===== config.mk =====
export PLATFORM = asap7
export DESIGN_NAME = host_cmd_master_flat
export DESIGN_NICKNAME = d
export VERILOG_FILES = /design/src/rtl/host_cmd_master_if.sv /design/src/rtl/host_cmd_master.sv /design/src/flat_wrapper.sv
export SDC_FILE = /design/constraint.sdc
export NUM_CORES = 1
export LEC_CHECK = 0
export ABC_AREA = 0
export BUFFER_PORTS_ARGS = -buffer_cell BUFx2_ASAP7_75t_R
export CORE_ASPECT_RATIO = 1.5
export CORE_MARGIN = 1
export CORE_UTILIZATION = 35
export CORNER = BC
export CTS_CLUSTER_SIZE = 8
export DETAILED_ROUTE_END_ITERATION = 16
export PLACE_DENSITY = 0.55
export SYNTH_ARGS = -nofsm -noshare
export SYNTH_HDL_FRONTEND = slang
export SYNTH_SLANG_ARGS = --single-unit
export TNS_END_PERCENT = 50

===== constraint.sdc =====
# times in ps, capacitances in fF
create_clock -name CLK -period 560 [get_ports CLK]
set_clock_uncertainty 5 [all_clocks]
set_input_delay 28 -clock CLK [delete_from_list [all_inputs] [get_ports CLK]]
set_output_delay 28 -clock CLK [all_outputs]
set_load 1 [all_outputs]

===== src/rtl/host_cmd_master_if.sv =====
// Command/response handshake and UART lines of the host command master.
interface host_cmd_master_if;
   logic        cmd_valid;
   logic        cmd_ready;
   logic [1:0]  cmd_type;
   logic [7:0]  cmd_addr;
   logic [7:0]  cmd_wdata;
   logic [7:0]  cmd_op_a;
   logic [7:0]  cmd_op_b;
   logic [7:0]  cmd_func;
   logic        tx_out;
   logic        rx_in;
   logic        rsp_valid;
   logic [15:0] rsp_data;
   logic        rsp_par_err;
   logic        rsp_stp_err;
   logic        rsp_timeout;
   logic        busy;

   modport master (
      output cmd_valid, cmd_type, cmd_addr, cmd_wdata, cmd_op_a, cmd_op_b, cmd_func, rx_in,
      input  cmd_ready, tx_out, rsp_valid, rsp_data, rsp_par_err, rsp_stp_err, rsp_timeout, busy
   );

   modport slave (
      input  cmd_valid, cmd_type, cmd_addr, cmd_wdata, cmd_op_a, cmd_op_b, cmd_func, rx_in,
      output cmd_ready, tx_out, rsp_valid, rsp_data, rsp_par_err, rsp_stp_err, rsp_timeout, busy
   );
endinterface


===== src/rtl/host_cmd_master.sv =====
// Host command master: serialises a latched command as UART frames (8E1) and
// collects up to two response bytes with parity, stop-bit and timeout checking.
module host_cmd_master #(
   parameter int PRESCALE    = 8,
   parameter int TIMEOUT_CYC = 4096
) (
   input  logic             CLK,
   input  logic             RST,
   host_cmd_master_if.slave bus
);
   localparam int PW = $clog2(PRESCALE) + 1;
   localparam int TW = $clog2(TIMEOUT_CYC) + 1;
   localparam logic [PW-1:0] BIT_LAST  = PW'(PRESCALE - 1);
   localparam logic [PW-1:0] HALF_LAST = PW'(PRESCALE / 2 - 1);
   localparam logic [TW-1:0] TO_LAST   = TW'(TIMEOUT_CYC - 1);

   typedef enum logic [2:0] {IDLE, TX_FRAME, RX_WAIT, RX_FRAME, DONE} state_t;

   state_t        state_q;
   logic [7:0]    tx_byte_q [4];
   logic [1:0]    tx_last_q;
   logic [1:0]    tx_idx_q;
   logic [1:0]    rx_exp_q;
   logic [1:0]    rx_cnt_q;
   logic [3:0]    bit_q;
   logic [PW-1:0] presc_q;
   logic [TW-1:0] to_q;
   logic [7:0]    rx_sh_q;
   logic          tx_q;
   logic [15:0]   rsp_data_q;
   logic          par_err_q;
   logic          stp_err_q;
   logic          timeout_q;

   // Bit idx of an 11-bit frame: start, d0..d7, even parity, stop.
   function automatic logic frame_bit(input logic [7:0] b, input logic [3:0] idx);
      logic [10:0] f;
      f = {1'b1, ^b, b, 1'b0};
      return f[idx];
   endfunction

   always_ff @(posedge CLK) begin
      if (RST) begin
         state_q    <= IDLE;
         tx_q       <= 1'b1;
         rsp_data_q <= '0;
         par_err_q  <= 1'b0;
         stp_err_q  <= 1'b0;
         timeout_q  <= 1'b0;
         tx_last_q  <= '0;
         tx_idx_q   <= '0;
         rx_exp_q   <= '0;
         rx_cnt_q   <= '0;
         bit_q      <= '0;
         presc_q    <= '0;
         to_q       <= '0;
         rx_sh_q    <= '0;
      end else begin
         case (state_q)
            IDLE: begin
               if (bus.cmd_valid) begin
                  rsp_data_q <= '0;
                  par_err_q  <= 1'b0;
                  stp_err_q  <= 1'b0;
                  timeout_q  <= 1'b0;
                  tx_idx_q   <= '0;
                  rx_cnt_q   <= '0;
                  bit_q      <= '0;
                  presc_q    <= '0;
                  tx_q       <= 1'b0;
                  state_q    <= TX_FRAME;
                  unique case (bus.cmd_type)
                     2'b00: begin
                        tx_byte_q[0] <= 8'hAA;         tx_byte_q[1] <= bus.cmd_addr;
                        tx_byte_q[2] <= bus.cmd_wdata; tx_byte_q[3] <= 8'h00;
                        tx_last_q    <= 2'd2;          rx_exp_q     <= 2'd0;
                     end
                     2'b01: begin
                        tx_byte_q[0] <= 8'hBB;         tx_byte_q[1] <= bus.cmd_addr;
                        tx_byte_q[2] <= 8'h00;         tx_byte_q[3] <= 8'h00;
                        tx_last_q    <= 2'd1;          rx_exp_q     <= 2'd1;
                     end
                     2'b10: begin
                        tx_byte_q[0] <= 8'hCC;         tx_byte_q[1] <= bus.cmd_op_a;
                        tx_byte_q[2] <= bus.cmd_op_b;  tx_byte_q[3] <= bus.cmd_func;
                        tx_last_q    <= 2'd3;          rx_exp_q     <= 2'd2;
                     end
                     2'b11: begin
                        tx_byte_q[0] <= 8'hDD;         tx_byte_q[1] <= bus.cmd_func;
                        tx_byte_q[2] <= 8'h00;         tx_byte_q[3] <= 8'h00;
                        tx_last_q    <= 2'd1;          rx_exp_q     <= 2'd2;
                     end
                  endcase
               end
            end
            TX_FRAME: begin
               if (presc_q == BIT_LAST) begin
                  presc_q <= '0;
                  if (bit_q == 4'd10) begin
                     bit_q <= '0;
                     if (tx_idx_q == tx_last_q) begin
                        tx_q    <= 1'b1;
                        to_q    <= '0;
                        state_q <= (rx_exp_q == 2'd0) ? IDLE : RX_WAIT;
                     end else begin
                        // Next start bit follows the stop bit with no idle gap.
                        tx_idx_q <= tx_idx_q + 2'd1;
                        tx_q     <= 1'b0;
                     end
                  end else begin
                     bit_q <= bit_q + 4'd1;
                     tx_q  <= frame_bit(tx_byte_q[tx_idx_q], bit_q + 4'd1);
                  end
               end else begin
                  presc_q <= presc_q + PW'(1);
               end
            end
            RX_WAIT: begin
               if (!bus.rx_in) begin
                  presc_q <= '0;
                  bit_q   <= '0;
                  state_q <= RX_FRAME;
               end else if (to_q == TO_LAST) begin
                  timeout_q <= 1'b1;
                  state_q   <= DONE;
               end else begin
                  to_q <= to_q + TW'(1);
               end
            end
            RX_FRAME: begin
               // First sample lands mid start bit, later ones a full bit apart.
               if (presc_q == ((bit_q == 4'd0) ? HALF_LAST : BIT_LAST)) begin
                  presc_q <= '0;
                  bit_q   <= bit_q + 4'd1;
                  if (bit_q == 4'd0) begin
                     if (bus.rx_in) begin
                        to_q    <= '0;
                        state_q <= RX_WAIT;
                     end
                  end else if (bit_q <= 4'd8) begin
                     rx_sh_q <= {bus.rx_in, rx_sh_q[7:1]};
                  end else if (bit_q == 4'd9) begin
                     if (bus.rx_in != ^rx_sh_q) par_err_q <= 1'b1;
                  end else begin
                     if (!bus.rx_in) stp_err_q <= 1'b1;
                     if (rx_cnt_q == 2'd0) rsp_data_q[7:0]  <= rx_sh_q;
                     else                  rsp_data_q[15:8] <= rx_sh_q;
                     rx_cnt_q <= rx_cnt_q + 2'd1;
                     if (rx_cnt_q + 2'd1 == rx_exp_q) begin
                        state_q <= DONE;
                     end else begin
                        to_q    <= '0;
                        state_q <= RX_WAIT;
                     end
                  end
               end else begin
                  presc_q <= presc_q + PW'(1);
               end
            end
            DONE:    state_q <= IDLE;
            default: state_q <= IDLE;
         endcase
      end
   end

   assign bus.cmd_ready   = (state_q == IDLE);
   assign bus.busy        = (state_q != IDLE);
   assign bus.tx_out      = tx_q;
   assign bus.rsp_valid   = (state_q == DONE);
   assign bus.rsp_data    = rsp_data_q;
   assign bus.rsp_par_err = par_err_q;
   assign bus.rsp_stp_err = stp_err_q;
   assign bus.rsp_timeout = timeout_q;
endmodule


===== src/flat_wrapper.sv =====
// flat-port wrapper written by rule: the top's interface ports become plain ports
module host_cmd_master_flat 
#(
   parameter int PRESCALE    = 8,
   parameter int TIMEOUT_CYC = 4096
)
  (CLK, RST, bus_cmd_valid, bus_cmd_type, bus_cmd_addr, bus_cmd_wdata, bus_cmd_op_a, bus_cmd_op_b, bus_cmd_func, bus_rx_in, bus_cmd_ready, bus_tx_out, bus_rsp_valid, bus_rsp_data, bus_rsp_par_err, bus_rsp_stp_err, bus_rsp_timeout, bus_busy);
  host_cmd_master_if bus_i ();
  input  logic CLK;
  input  logic RST;
  input wire logic [$bits(bus_i.cmd_valid)-1:0] bus_cmd_valid;
  input wire logic [$bits(bus_i.cmd_type)-1:0] bus_cmd_type;
  input wire logic [$bits(bus_i.cmd_addr)-1:0] bus_cmd_addr;
  input wire logic [$bits(bus_i.cmd_wdata)-1:0] bus_cmd_wdata;
  input wire logic [$bits(bus_i.cmd_op_a)-1:0] bus_cmd_op_a;
  input wire logic [$bits(bus_i.cmd_op_b)-1:0] bus_cmd_op_b;
  input wire logic [$bits(bus_i.cmd_func)-1:0] bus_cmd_func;
  input wire logic [$bits(bus_i.rx_in)-1:0] bus_rx_in;
  output wire logic [$bits(bus_i.cmd_ready)-1:0] bus_cmd_ready;
  output wire logic [$bits(bus_i.tx_out)-1:0] bus_tx_out;
  output wire logic [$bits(bus_i.rsp_valid)-1:0] bus_rsp_valid;
  output wire logic [$bits(bus_i.rsp_data)-1:0] bus_rsp_data;
  output wire logic [$bits(bus_i.rsp_par_err)-1:0] bus_rsp_par_err;
  output wire logic [$bits(bus_i.rsp_stp_err)-1:0] bus_rsp_stp_err;
  output wire logic [$bits(bus_i.rsp_timeout)-1:0] bus_rsp_timeout;
  output wire logic [$bits(bus_i.busy)-1:0] bus_busy;
  assign bus_i.cmd_valid = bus_cmd_valid;
  assign bus_i.cmd_type = bus_cmd_type;
  assign bus_i.cmd_addr = bus_cmd_addr;
  assign bus_i.cmd_wdata = bus_cmd_wdata;
  assign bus_i.cmd_op_a = bus_cmd_op_a;
  assign bus_i.cmd_op_b = bus_cmd_op_b;
  assign bus_i.cmd_func = bus_cmd_func;
  assign bus_i.rx_in = bus_rx_in;
  assign bus_cmd_ready = bus_i.cmd_ready;
  assign bus_tx_out = bus_i.tx_out;
  assign bus_rsp_valid = bus_i.rsp_valid;
  assign bus_rsp_data = bus_i.rsp_data;
  assign bus_rsp_par_err = bus_i.rsp_par_err;
  assign bus_rsp_stp_err = bus_i.rsp_stp_err;
  assign bus_rsp_timeout = bus_i.rsp_timeout;
  assign bus_busy = bus_i.busy;
  host_cmd_master #(.PRESCALE(PRESCALE), .TIMEOUT_CYC(TIMEOUT_CYC)) u_core (.CLK(CLK), .RST(RST), .bus(bus_i));
endmodule

==> results of run 1 <==
[timing repair]
item                      in CTS  in global routing
gates resized for setup        0                  0
hold endpoints to repair       8                  0
hold buffers                  16                  0
[worst register-to-register path, stage by stage, from the launching register on]
cell and delay (ps):
DFFHQNx1 85, INVx1 37, OR3x1 58, OR3x1 33
OA211x2 42, AND3x1 23, NOR2x1 29, OA211x2 27
[logic make-up (layout without fill, tap and decap cells)]
family | count (synthesis) | count (layout) | synth area share, %
AND/OR/NAND/NOR | 221 | 221 | 27.1
AO/OA/AOI/OAI | 155 | 155 | 22.5
buffers and inverters | 119 | 185 | 8.55
flip-flops | 89 | 89 | 34.6
XOR/XNOR | 34 | 34 | 7.32
[per-layer routing]
| layer | vias up | part of all wire [%] |
|---|---|---|
| M7 | - | 0 |
| M4 | 38 | 5.7 |
| M5 | 0 | 2.2 |
| M3 | 184 | 52 |
| M6 | 0 | 0 |
| M1 | 2206 | - |
| M2 | 2781 | 40 |
[cells in the mapped netlist, types with 2 or more instances]
library cell	instances	area [sq um]
DFFHQNx1	89	26.0
INVx1	83	3.63
AO21x1	59	5.16
AND2x2	43	3.76
NAND2x1	36	3.15
OA211x2	31	3.62
OR3x1	31	2.71
AND3x1	29	2.54
XNOR2x2	29	4.65
NOR2x1	26	2.27
BUFx2	25	1.82
OA21x2	25	2.55
OR2x2	20	1.75
AND4x1	9	0.919
AOI21x1	9	1.05
OAI22x1	9	1.31
AO22x1	8	1.05
BUFx3	8	0.700
OR4x1	7	0.714
AND5x1	6	0.700
AOI211x1	5	0.875
OAI21x1	5	0.583
AND4x2	4	0.467
OR5x1	4	0.467
INVx2	2	0.117
NAND3x1	2	0.321
OA33x2	2	0.292
XNOR2x1	2	0.350
XOR2x2	2	0.321
[through the flow]
stage	power (uW)	hold WS, ps	instance area [sq um]	setup WS (ps)	std cells
6_report	987	2.83	84.8	216	816
5_1_grt	1020	1.17	84.8	206	816
4_1_cts	992	0.831	84.8	218	816
3_5_place_dp	815	32.0	81.2	213	784
3_3_place_gp	812	31.7	81.2	217	784
2_1_floorplan	782	25.6	75.1	308	618
[cell type report]
class	instances	share of cell area, %
clock inverters	3	0.602
repair buffers	84	7.22
inverters	85	4.42
well taps	132	4.54
multi-input cells	410	50.4
flip-flops and latches	89	30.6
clock buffers	13	2.24
[path summary, 6_finish.rpt]
kind | start | endpoint | slack [ps] | cells past startpoint
setup / recovery | u_core.state_q[2] | u_core.to_q[5] | 216 | 7
hold / removal | bus_rx_in | u_core.bus.rsp_stp_err | 3 | 3
setup reg to reg | u_core.state_q[2] | u_core.to_q[5] | 216 | 7
hold reg to reg | u_core.bus.rsp_stp_err | u_core.bus.rsp_stp_err | 32 | 1
[power by group]
part	switching (uW)	leakage, uW	internal [uW]
Clock	88.9	0.00188	92.7
Sequential	44.5	0.0145	323
Combinational	213	0.0369	224
[registers in the layout, indices dropped and copies added (netlist names), named ones only]
register	cells
u_core.state_q	3
u_core.presc_q	4
u_core.rx_sh_q	8
u_core.bus.rsp_data	16
u_core.bit_q	4
u_core.tx_last_q	2
u_core.bus.rsp_timeout	1
u_core.tx_idx_q	2
u_core.rx_cnt_q	2
u_core.bus.tx_out	1
u_core.bus.rsp_par_err	1
u_core.rx_exp_q	2
u_core.to_q	13
u_core.tx_byte_q	27
u_core.bus.rsp_stp_err	1
[cell usage in the layout (no fill, tap or decap), types with 4 or more instances in the layout]
cell type   n
NAND2x1    36
AND3x1     29
AND4x2      4
OA21x2     25
INVx1      83
NOR2x1     26
OR3x1      31
BUFx2      85
AND2x2     43
OR4x1       7
BUFx4       9
AND5x1      6
OAI22x1     9
AOI211x1    5
AOI21x1     9
OAI21x1     5
AND4x1      9
OR2x2      20
OR5x1       4
AO22x1      8
OA211x2    31
DFFHQNx1   89
AO21x1     59
XNOR2x2    29
==> out/qor.txt, run 1 <==
Synth Register Bits: 89
Worst-Skew Late Latency: 50 ps
routed via count: 5209
Hold/Removal Path Class: in -> reg
M3 Track Usage GR: 14.6%
Sequential Area: 26.0 sq um
Placeable Area: 212 sq um
CTS sink count: 89
H-Tree Depth: 3
Period minus WS final: 344 ps
Slew Limit Headroom: 48.5%
row cnt: 66
Clock Root Buffer: BUFx4
routability congestion estimate: 0.542
GRT Residual Overflow: 0
Clock Pin Slew Worst Setup and Hold Paths: 20 ps
Area growth syn-to-layout: 12.9%
drt wl/cell: 1.80 microns
Netlist cell types: 37
slowest stage cell, crit path: DFFHQNx1
ant diodes: 0
synth warn: 1
die area: 278 sq um
fmax: 2900 MHz
Post-Route Setup TNS: 0 ps
Crit path max-delay family: simple AND/OR/NAND/NOR gates
Routed M4 length: 84 microns
Required @ worst endpoint: 599 ps
largest net degree at the start of global routing: 30
final hold vios: 0
pwr/cell area: 11600 nW/um^2
DR vias/cell: 6.38
Synth Cell Area: 75.1 sq um
# nets final: 725
Final setup viols: 0
crit share post-route: 61.5%
GR Layer Usage M2: 13.6%
drt drc: 0
worst-path cell chain: INVx1 -> OR3x1 -> OR3x1 -> OA211x2 -> AND3x1 -> NOR2x1 -> OA211x2
io pins: 69
M3 routed WL: 771 microns
number of global-route vias before repair: 5125
RSZ-0062 raised after global routing: false
fraction of final layout cells sized beyond drive strength 1: 38.3%
outcome: complete, no violations
Core Util, Final: 40.0%
Clock Path Buffers: 2
filler cell count: 1039
Buf/Inv on CP: 1
Tot GR Track Use: 6.65%
Syn Area/Cell: 0.121 sq um
final wirelength: 1470 microns
worst vdd ir: 2360 uV
Worst Max-Slew Pin Slew: 165 ps
Worst path max stage delay: 85 ps
TritonCTS clock tree: done
global-route M4 utilization: 2.16%
antenna viol nets, final: 0
first-pass GRT wire length: 2400 microns
crit path launch type: flop
MaxCap Viol Count: 0
M2 Routed Length: 582 microns
Initial Util: 35.5%
Critical Path AT: 383 ps
port buffer count: 68
Die Span X: 14.0 microns
Pleak: 0.0532 uW
Die Y: 19.9 microns
Synth Instances: 618
Async SR Flop Fraction: 0%
Net Count, Synth: 664
post-synthesis sequential area ratio: 34.6%
DR pass1 iterations: 2
CP max FO: 20
Multi-input gate area: 42.7 sq um
drt initial violations: 93
setup bufs post-CTS: 0
critical path class: reg -> reg
Top Usage Layer GRT: M3
Synth Flop Type: DFFHQNx1
dpl hpwl: 1130 microns
Worst Setup End Kind: flop
Num CTS Buffers: 9
Slew Limit Fails: 0
No activity file was read; power rests on OpenSTA's default activity.
==> run 2, diff against run 1 <==
--- a/config.mk
+++ b/config.mk
@@ -5,7 +5,7 @@
 export SDC_FILE = /design/constraint.sdc
 export NUM_CORES = 1
 export LEC_CHECK = 0
-export ABC_AREA = 0
+export ABC_AREA = 1
 export BUFFER_PORTS_ARGS = -buffer_cell BUFx2_ASAP7_75t_R
 export CORE_ASPECT_RATIO = 1.5
 export CORE_MARGIN = 1
==> constraint.sdc (replaced) <==
# times in ps, capacitances in fF
create_clock -name CLK -period 333 [get_ports CLK]
set_clock_uncertainty 5 [all_clocks]
set_input_delay 16.65 -clock CLK [delete_from_list [all_inputs] [get_ports CLK]]
set_output_delay 16.65 -clock CLK [all_outputs]
set_load 1 [all_outputs]
==> run 2 against run 1 <==
Against the previous run:
- sequential power grew 69%
- via count grew 9.9%
- routed wire length grew 9.5%
- critical path type unchanged
- largest power group unchanged
==> out/qor.txt, run 2 <==
outcome: complete, no violations
Async SR Flop Fraction: 0% (unchanged)
Initial Util: 35.5% (+0.085 points)
count leader, synth: INVx1
MaxCap Viol Count: 0 (unchanged)
r2r setup slk: 22 ps (-193 ps)
Synth Register Bits: 89 (unchanged)
Area contributors post-synth: DFFHQNx1, AOI21x1, NOR2x1
number of global-route vias before repair: 5874 (+15%)
simple-gate area share of the yosys netlist: 26.4% (-0.64 points)
Clock Root Buffer: BUFx4
worst vdd ir: 5030 uV (+110%)
M3 routed WL: 903 microns (+17%)
drt wl/cell: 1.72 microns (-4.4%)
Synth Flop Type: DFFHQNx1
Worst path max stage delay: 54 ps (-31 ps)
dpl hpwl: 1250 microns (+10%)
Synth Cell Area: 80.3 sq um (+7.0%)
port buffer count: 68 (unchanged)
Die Y: 20.6 microns (+3.1%)
Top reg by flops: u_core.tx_byte_q
XOR/XNOR Fraction of Synth Area: 5.59% (-1.7 points)
Sequential Area: 26.0 sq um (unchanged)
io pins: 69 (unchanged)
crit share post-route: 93.3% (+32 points)
GRT Residual Overflow: 0 (unchanged)
crit path from: u_core.state_q[0]
area fraction in compound gates after synthesis: 26.1% (+3.6 points)
Core Util, Final: 42.2% (+2.2 points)
Period minus WS final: 311 ps (-33.8 ps)
final hold vios: 0 (unchanged)
Die Span X: 14.4 microns (+3.0%)
routed via count: 5727 (+9.9%)
largest net degree at the start of global routing: 35 (+17%)
post-route cell area: 95.4 sq um (+13%)
final wirelength: 1610 microns (+9.5%)
adder-cell share of the synthesized area: 0% (unchanged)
drt initial violations: 108 (+16%)
FF-to-FF End: u_core.tx_byte_q[1][5]
filler cell count: 1150 (+11%)
Worst-Skew Late Latency: 50 ps (about the same)
Yosys top cell by area: DFFHQNx1
# nets final: 840 (+16%)
Routed M4 length: 72 microns (-14%)
row cnt: 68 (+3.0%)
H-Tree Depth: 3 (unchanged)
crit path capture: u_core.tx_byte_q[1][5]
ant diodes: 0 (unchanged)
Slew Limit Fails: 0 (unchanged)
antenna viol nets, final: 0 (unchanged)
non-filler cells in the finished layout: 935 (+15%)
Netlist cell types: 35 (-5.4%)
Multi-input gate area: 46.7 sq um (+9.4%)
Placeable Area: 226 sq um (+6.8%)
fmax: 3220 MHz (+11%)
Pwr Total: 1920 uW (+95%)
Final setup viols: 0 (unchanged)
Tot GR Track Use: 6.87% (+0.22 points)
Post-Route Setup TNS: 0 ps (unchanged)
max FFs per register: 27 (unchanged)
Buf/Inv on CP: 4 (+3)
fraction of final layout cells sized beyond drive strength 1: 35.3% (-3.0 points)
crit path launch type: flop
leading cell type in the layout, fill and taps excluded: BUFx2
most frequent cells in the layout: BUFx2, INVx1, DFFHQNx1, NOR2x1, NAND2x1
Required @ worst endpoint: 372 ps (-227 ps)
Clock Pin Slew Worst Setup and Hold Paths: 23 ps (+2 ps)
synth warn: 1 (unchanged)
R2R Path Start: u_core.state_q[0]
Worst Setup End Kind: flop
Clock Path Buffers: 2 (unchanged)
CP max FO: 8 (-60%)
placed cell area: 87.6 sq um (+7.9%)
cell mode on critical path: NAND2x1
Area growth syn-to-layout: 18.8%
first-pass GRT wire length: 2680 microns (+11%)
M2 Routed Length: 592 microns (+1.7%)
placed insts: 851 (+8.5%)
Worst Max-Slew Pin Slew: 132 ps (-32.8 ps)
RSZ-0062 raised after global routing: false
DR vias/cell: 6.13 (-4.0%)
Num CTS Buffers: 9 (unchanged)
Register-to-Register Path Depth: 12 (+5)
CTS sink count: 89 (unchanged)
routability congestion estimate: 0.540 (-0.22%)
top post-synthesis cells by count: INVx1, DFFHQNx1, NOR2x1, NAND2x1, AOI21x1
critical path depth: 12 (+5)
top-area cell type share of the netlist area: 32.3% (-2.3 points)
Critical Path AT: 349 ps (-34 ps)
die area: 295 sq um (+6.2%)
Synth Instances: 666 (+7.8%)
Net Count, Synth: 712 (+7.2%)
TritonCTS clock tree: done
worst-path cell chain: NAND2x1 -> NOR2x2 -> NAND2x1 -> NOR2x1 -> BUFx3 -> AND3x1 -> INVx1 -> NAND2x1 -> AO21x1 -> BUFx2 -> AOI22x1 -> BUFx2
post-synthesis sequential area ratio: 32.3% (-2.3 points)
drt drc: 0 (unchanged)
Slew Limit Headroom: 58.8% (+10 points)
Syn Area/Cell: 0.121 sq um (-0.68%)
largest family of logic cells by synthesized area: simple AND/OR/NAND/NOR gates
pwr/cell area: 20100 nW/um^2 (+73%)
Pleak: 0.0591 uW (+11%)
critical path class: reg -> reg
Crit path max-delay family: simple AND/OR/NAND/NOR gates
slowest stage cell, crit path: DFFHQNx1
DR pass1 iterations: 4 (+2)
Hold/Removal Path Class: in -> reg
[run 2: how the worst min path moves through the flow]
stage / cells past startpoint / end / startpoint
6_report: 3 / u_core.tx_last_q[0] / RST
5_1_grt: 4 / u_core.tx_byte_q[2][5] / bus_cmd_wdata[5]
4_1_cts: 3 / u_core.tx_last_q[0] / RST
3_5_place_dp: 3 / u_core.tx_byte_q[1][2] / bus_cmd_func[2]
3_3_place_gp: 3 / u_core.tx_byte_q[1][2] / bus_cmd_func[2]
2_1_floorplan: 2 / u_core.tx_byte_q[1][0] / bus_cmd_func[0]
[run 2: metal layers]
metal  part of all wire [%]  GRT usage [%]  vias to the layer above
M3                       56           16.0                      168
M2                       37           13.1                     3086
M7                        0              0                        -
M5                      2.6           1.89                        0
M6                        0              0                        0
M4                      4.5           1.88                       44
M1                        -              -                     2429
[run 2: cell families after synthesis]
family | Yosys count
simple gates | 217
xor+xnor | 28
buf+inv | 143
flops | 89
compound gates | 189
[run 2: worst register-to-register path, stage delays in order (launching register included)]
cell      delay, ps
DFFHQNx1         54
NAND2x1          26
NOR2x2           16
NAND2x1          23
NOR2x1           25
BUFx3            29
AND3x1           30
INVx1            30
NAND2x1          10
AO21x1           16
BUFx2            15
AOI22x1          10
BUFx2            16
[run 2: what timing repair did]
item	CTS	global route
hold endpoints to repair	28	0
gates resized for setup	0	0
hold buffers	68	0
setup buffers	0	0
setup endpoints to repair	0	0
[run 2: final cells by class]
class | count | share of cell area [%]
inverters | 114 | 5.41
multi-input cells | 434 | 48.9
well taps | 136 | 4.16
flip-flops and latches | 89 | 27.2
clock buffers | 12 | 2.12
clock inverters | 4 | 0.856
repair buffers | 146 | 11.3
[run 2: through the flow]
stage | hold WS (ps) | setup slack, ps
floorplan | 14.7 | 81.9
global placement | 29.4 | 43.1
detailed placement | 29.5 | 36.1
CTS | 0.126 | 25.3
global route | 0.828 | 10.2
finish | 2.39 | 22.4
[run 2: power breakdown]
group          switching, uW  internal [uW]
Combinational            565            401
Clock                    160            174
Sequential              76.2            546
Total                    801           1120
==> run 3, diff against run 2 <==
--- a/config.mk
+++ b/config.mk
@@ -5,13 +5,12 @@
 export SDC_FILE = /design/constraint.sdc
 export NUM_CORES = 1
 export LEC_CHECK = 0
-export ABC_AREA = 1
 export BUFFER_PORTS_ARGS = -buffer_cell BUFx2_ASAP7_75t_R
 export CORE_ASPECT_RATIO = 1.5
 export CORE_MARGIN = 1
 export CORE_UTILIZATION = 35
 export CORNER = BC
-export CTS_CLUSTER_SIZE = 8
+export CTS_CLUSTER_SIZE = 24
 export DETAILED_ROUTE_END_ITERATION = 16
 export PLACE_DENSITY = 0.55
 export SYNTH_ARGS = -nofsm -noshare
==> run 3 against run 2 <==
Against the previous run:
- non-clock buffer count shrank 31
- global-route usage barely moved
- clock power fell by 12%
- die area shrank 5.8%
- critical endpoint is now u_core.to_q[5]
- final cell count is 9.4% lower
- first-iteration DRC count fell by 55%
- utilization is 1.1 points lower
- largest cell class unchanged
- sequential cell count unchanged
- combinational power shrank 19%
- final area fell by 8.7%
- count of clock-buffer cells in the layout increased by 3
==> out/qor.txt, run 3 (same netlist as run 1, synthesis figures left out) <==
outcome: complete, no violations
Placeable Area: 212 sq um (-6.3%)
Clock Root Buffer: BUFx4
worst vdd ir: 3650 uV (-27%)
CTS sink count: 89 (unchanged)
row cnt: 66 (-2.9%)
Required @ worst endpoint: 375 ps (+4 ps)
Buf/Inv on CP: 0 (-4)
port buffer count: 68 (unchanged)
antenna viol nets, final: 0 (unchanged)
Clock Path Buffers: 2 (unchanged)
Worst-Skew Late Latency: 49 ps (about the same)
slowest stage cell, crit path: DFFHQNx1
Num CTS Buffers: 9 (unchanged)
routability congestion estimate: 0.583 (+7.8%)
Pleak: 0.0554 uW (-6.2%)
drt drc: 0 (unchanged)
fraction of final layout cells sized beyond drive strength 1: 41.0% (+5.7 points)
routed via count: 5379 (-6.1%)
pwr/cell area: 19300 nW/um^2 (-4.2%)
Hold/Removal Path Class: in -> reg
Worst path max stage delay: 64 ps (+10 ps)
max FFs per register: 27 (unchanged)
leading cell type in the layout, fill and taps excluded: BUFx2
Clock Pin Slew Worst Setup and Hold Paths: 20 ps (-2 ps)
worst-path cell chain: AND4x2 -> AOI211x1 -> AOI22x1 -> OA211x2 -> AND3x1 -> NOR2x1 -> OA211x2
crit path launch type: flop
CP max FO: 16 (+8)
Worst Setup End Kind: flop
critical path class: reg -> reg
placed cell area: 82.0 sq um (-6.4%)
fmax: 3510 MHz (+9.1%)
DR vias/cell: 6.35 (+3.7%)
dpl hpwl: 1170 microns (-6.5%)
TritonCTS clock tree: done
Slew Limit Headroom: 68.0% (+9.3 points)
H-Tree Depth: 3 (unchanged)
cell mode on critical path: OA211x2
MaxCap Viol Count: 0 (unchanged)
final wirelength: 1520 microns (-5.5%)
drt initial violations: 49 (-55%)
first-pass GRT wire length: 2480 microns (-7.4%)
Initial Util: 35.5% (-0.085 points)
RSZ-0062 raised after global routing: false
io pins: 69 (unchanged)
Period minus WS final: 285 ps (-25.9 ps)
die area: 278 sq um (-5.8%)
post-route cell area: 87.1 sq um (-8.7%)
Area growth syn-to-layout: 16.0%
drt wl/cell: 1.80 microns (+4.4%)
slack of the critical path: 48.2 ps (+25.9 ps)
most frequent cells in the layout: BUFx2, DFFHQNx1, INVx1, AO21x1, AND2x2
# nets final: 756 (-10%)
DP Worst Slack: 42.9 ps (+6.81 ps)
Critical Path AT: 327 ps (-22 ps)
Final setup viols: 0 (unchanged)
largest net degree at the start of global routing: 30 (-14%)
Tot GR Track Use: 6.86% (about the same)
Slew Limit Fails: 0 (unchanged)
Die Y: 19.9 microns (-3.0%)
Worst Max-Slew Pin Slew: 102 ps (-29.6 ps)
crit share post-route: 85.5% (-7.8 points)
Crit path max-delay family: compound AO/OA/AOI/OAI gates
number of global-route vias before repair: 5312 (-9.6%)
Die Span X: 14.0 microns (-2.9%)
final hold vios: 0 (unchanged)
ant diodes: 0 (unchanged)
GRT Residual Overflow: 0 (unchanged)
DR pass1 iterations: 4 (unchanged)
hold_ws: 4.78 ps (+2.39 ps)
Top reg by flops: u_core.tx_byte_q
Post-Route Setup TNS: 0 ps (unchanged)
run 3: tightest hold or removal path, stage by stage:
cell	delay [ps]
BUFx2	10
BUFx2	18
OA211x2	24
run 3: final timing paths:
kind / slack [ps] / depth (start not counted) / endpoint / start
worst max-delay path: 48 / 7 / u_core.to_q[5] / u_core.bit_q[2]
worst min-delay path: 5 / 3 / u_core.rx_sh_q[7] / bus_rx_in
worst max register to register: 48 / 7 / u_core.to_q[5] / u_core.bit_q[2]
worst min register to register: 32 / 1 / u_core.bus.rsp_timeout / u_core.bus.rsp_timeout
run 3: per-stage QoR:
step | total power, uW | instances | util (%)
3_3_place_gp | 1380 | 793 | 38.7
6_report | 1680 | 847 | 41.1
3_5_place_dp | 1380 | 793 | 38.7
4_1_cts | 1690 | 847 | 41.1
5_1_grt | 1740 | 847 | 41.1
2_1_floorplan | 1320 | 618 | -
run 3: cell type report:
cell class              instances  area (sq um)
multi-input cells             410          42.7
repair buffers                115          8.51
clock buffers                  15          2.01
flip-flops and latches         89          26.0
well taps                     132          3.85
clock inverters                 1         0.321
inverters                      85          3.75
fillers                      1064           125
run 3: layer usage:
metal / part of all wire, % / wire length (microns) / global-route usage, % / up-vias
M6: 0 / 0 / 0 / 0
M5: 2.3 / 35 / 1.95 / 0
M2: 37 / 571 / 13.4 / 2886
M4: 5.6 / 85 / 1.86 / 34
M7: 0 / 0 / 0 / -
M1: - / - / - / 2269
M3: 54 / 830 / 15.7 / 190
run 3: repair_timing:
action | 4_1_cts | 5_1_grt
setup buffers | 0 | 0
hold endpoints to repair | 28 | 0
gates resized for setup | 0 | 0
hold buffers | 38 | 0
run 3: report_power, final:
group | switching [uW] | leakage (uW) | total [uW] | internal [uW]
sequential | 61.0 | 0.0145 | 604 | 543
clock | 143 | 0.00177 | 295 | 153
combinational | 385 | 0.0392 | 782 | 397
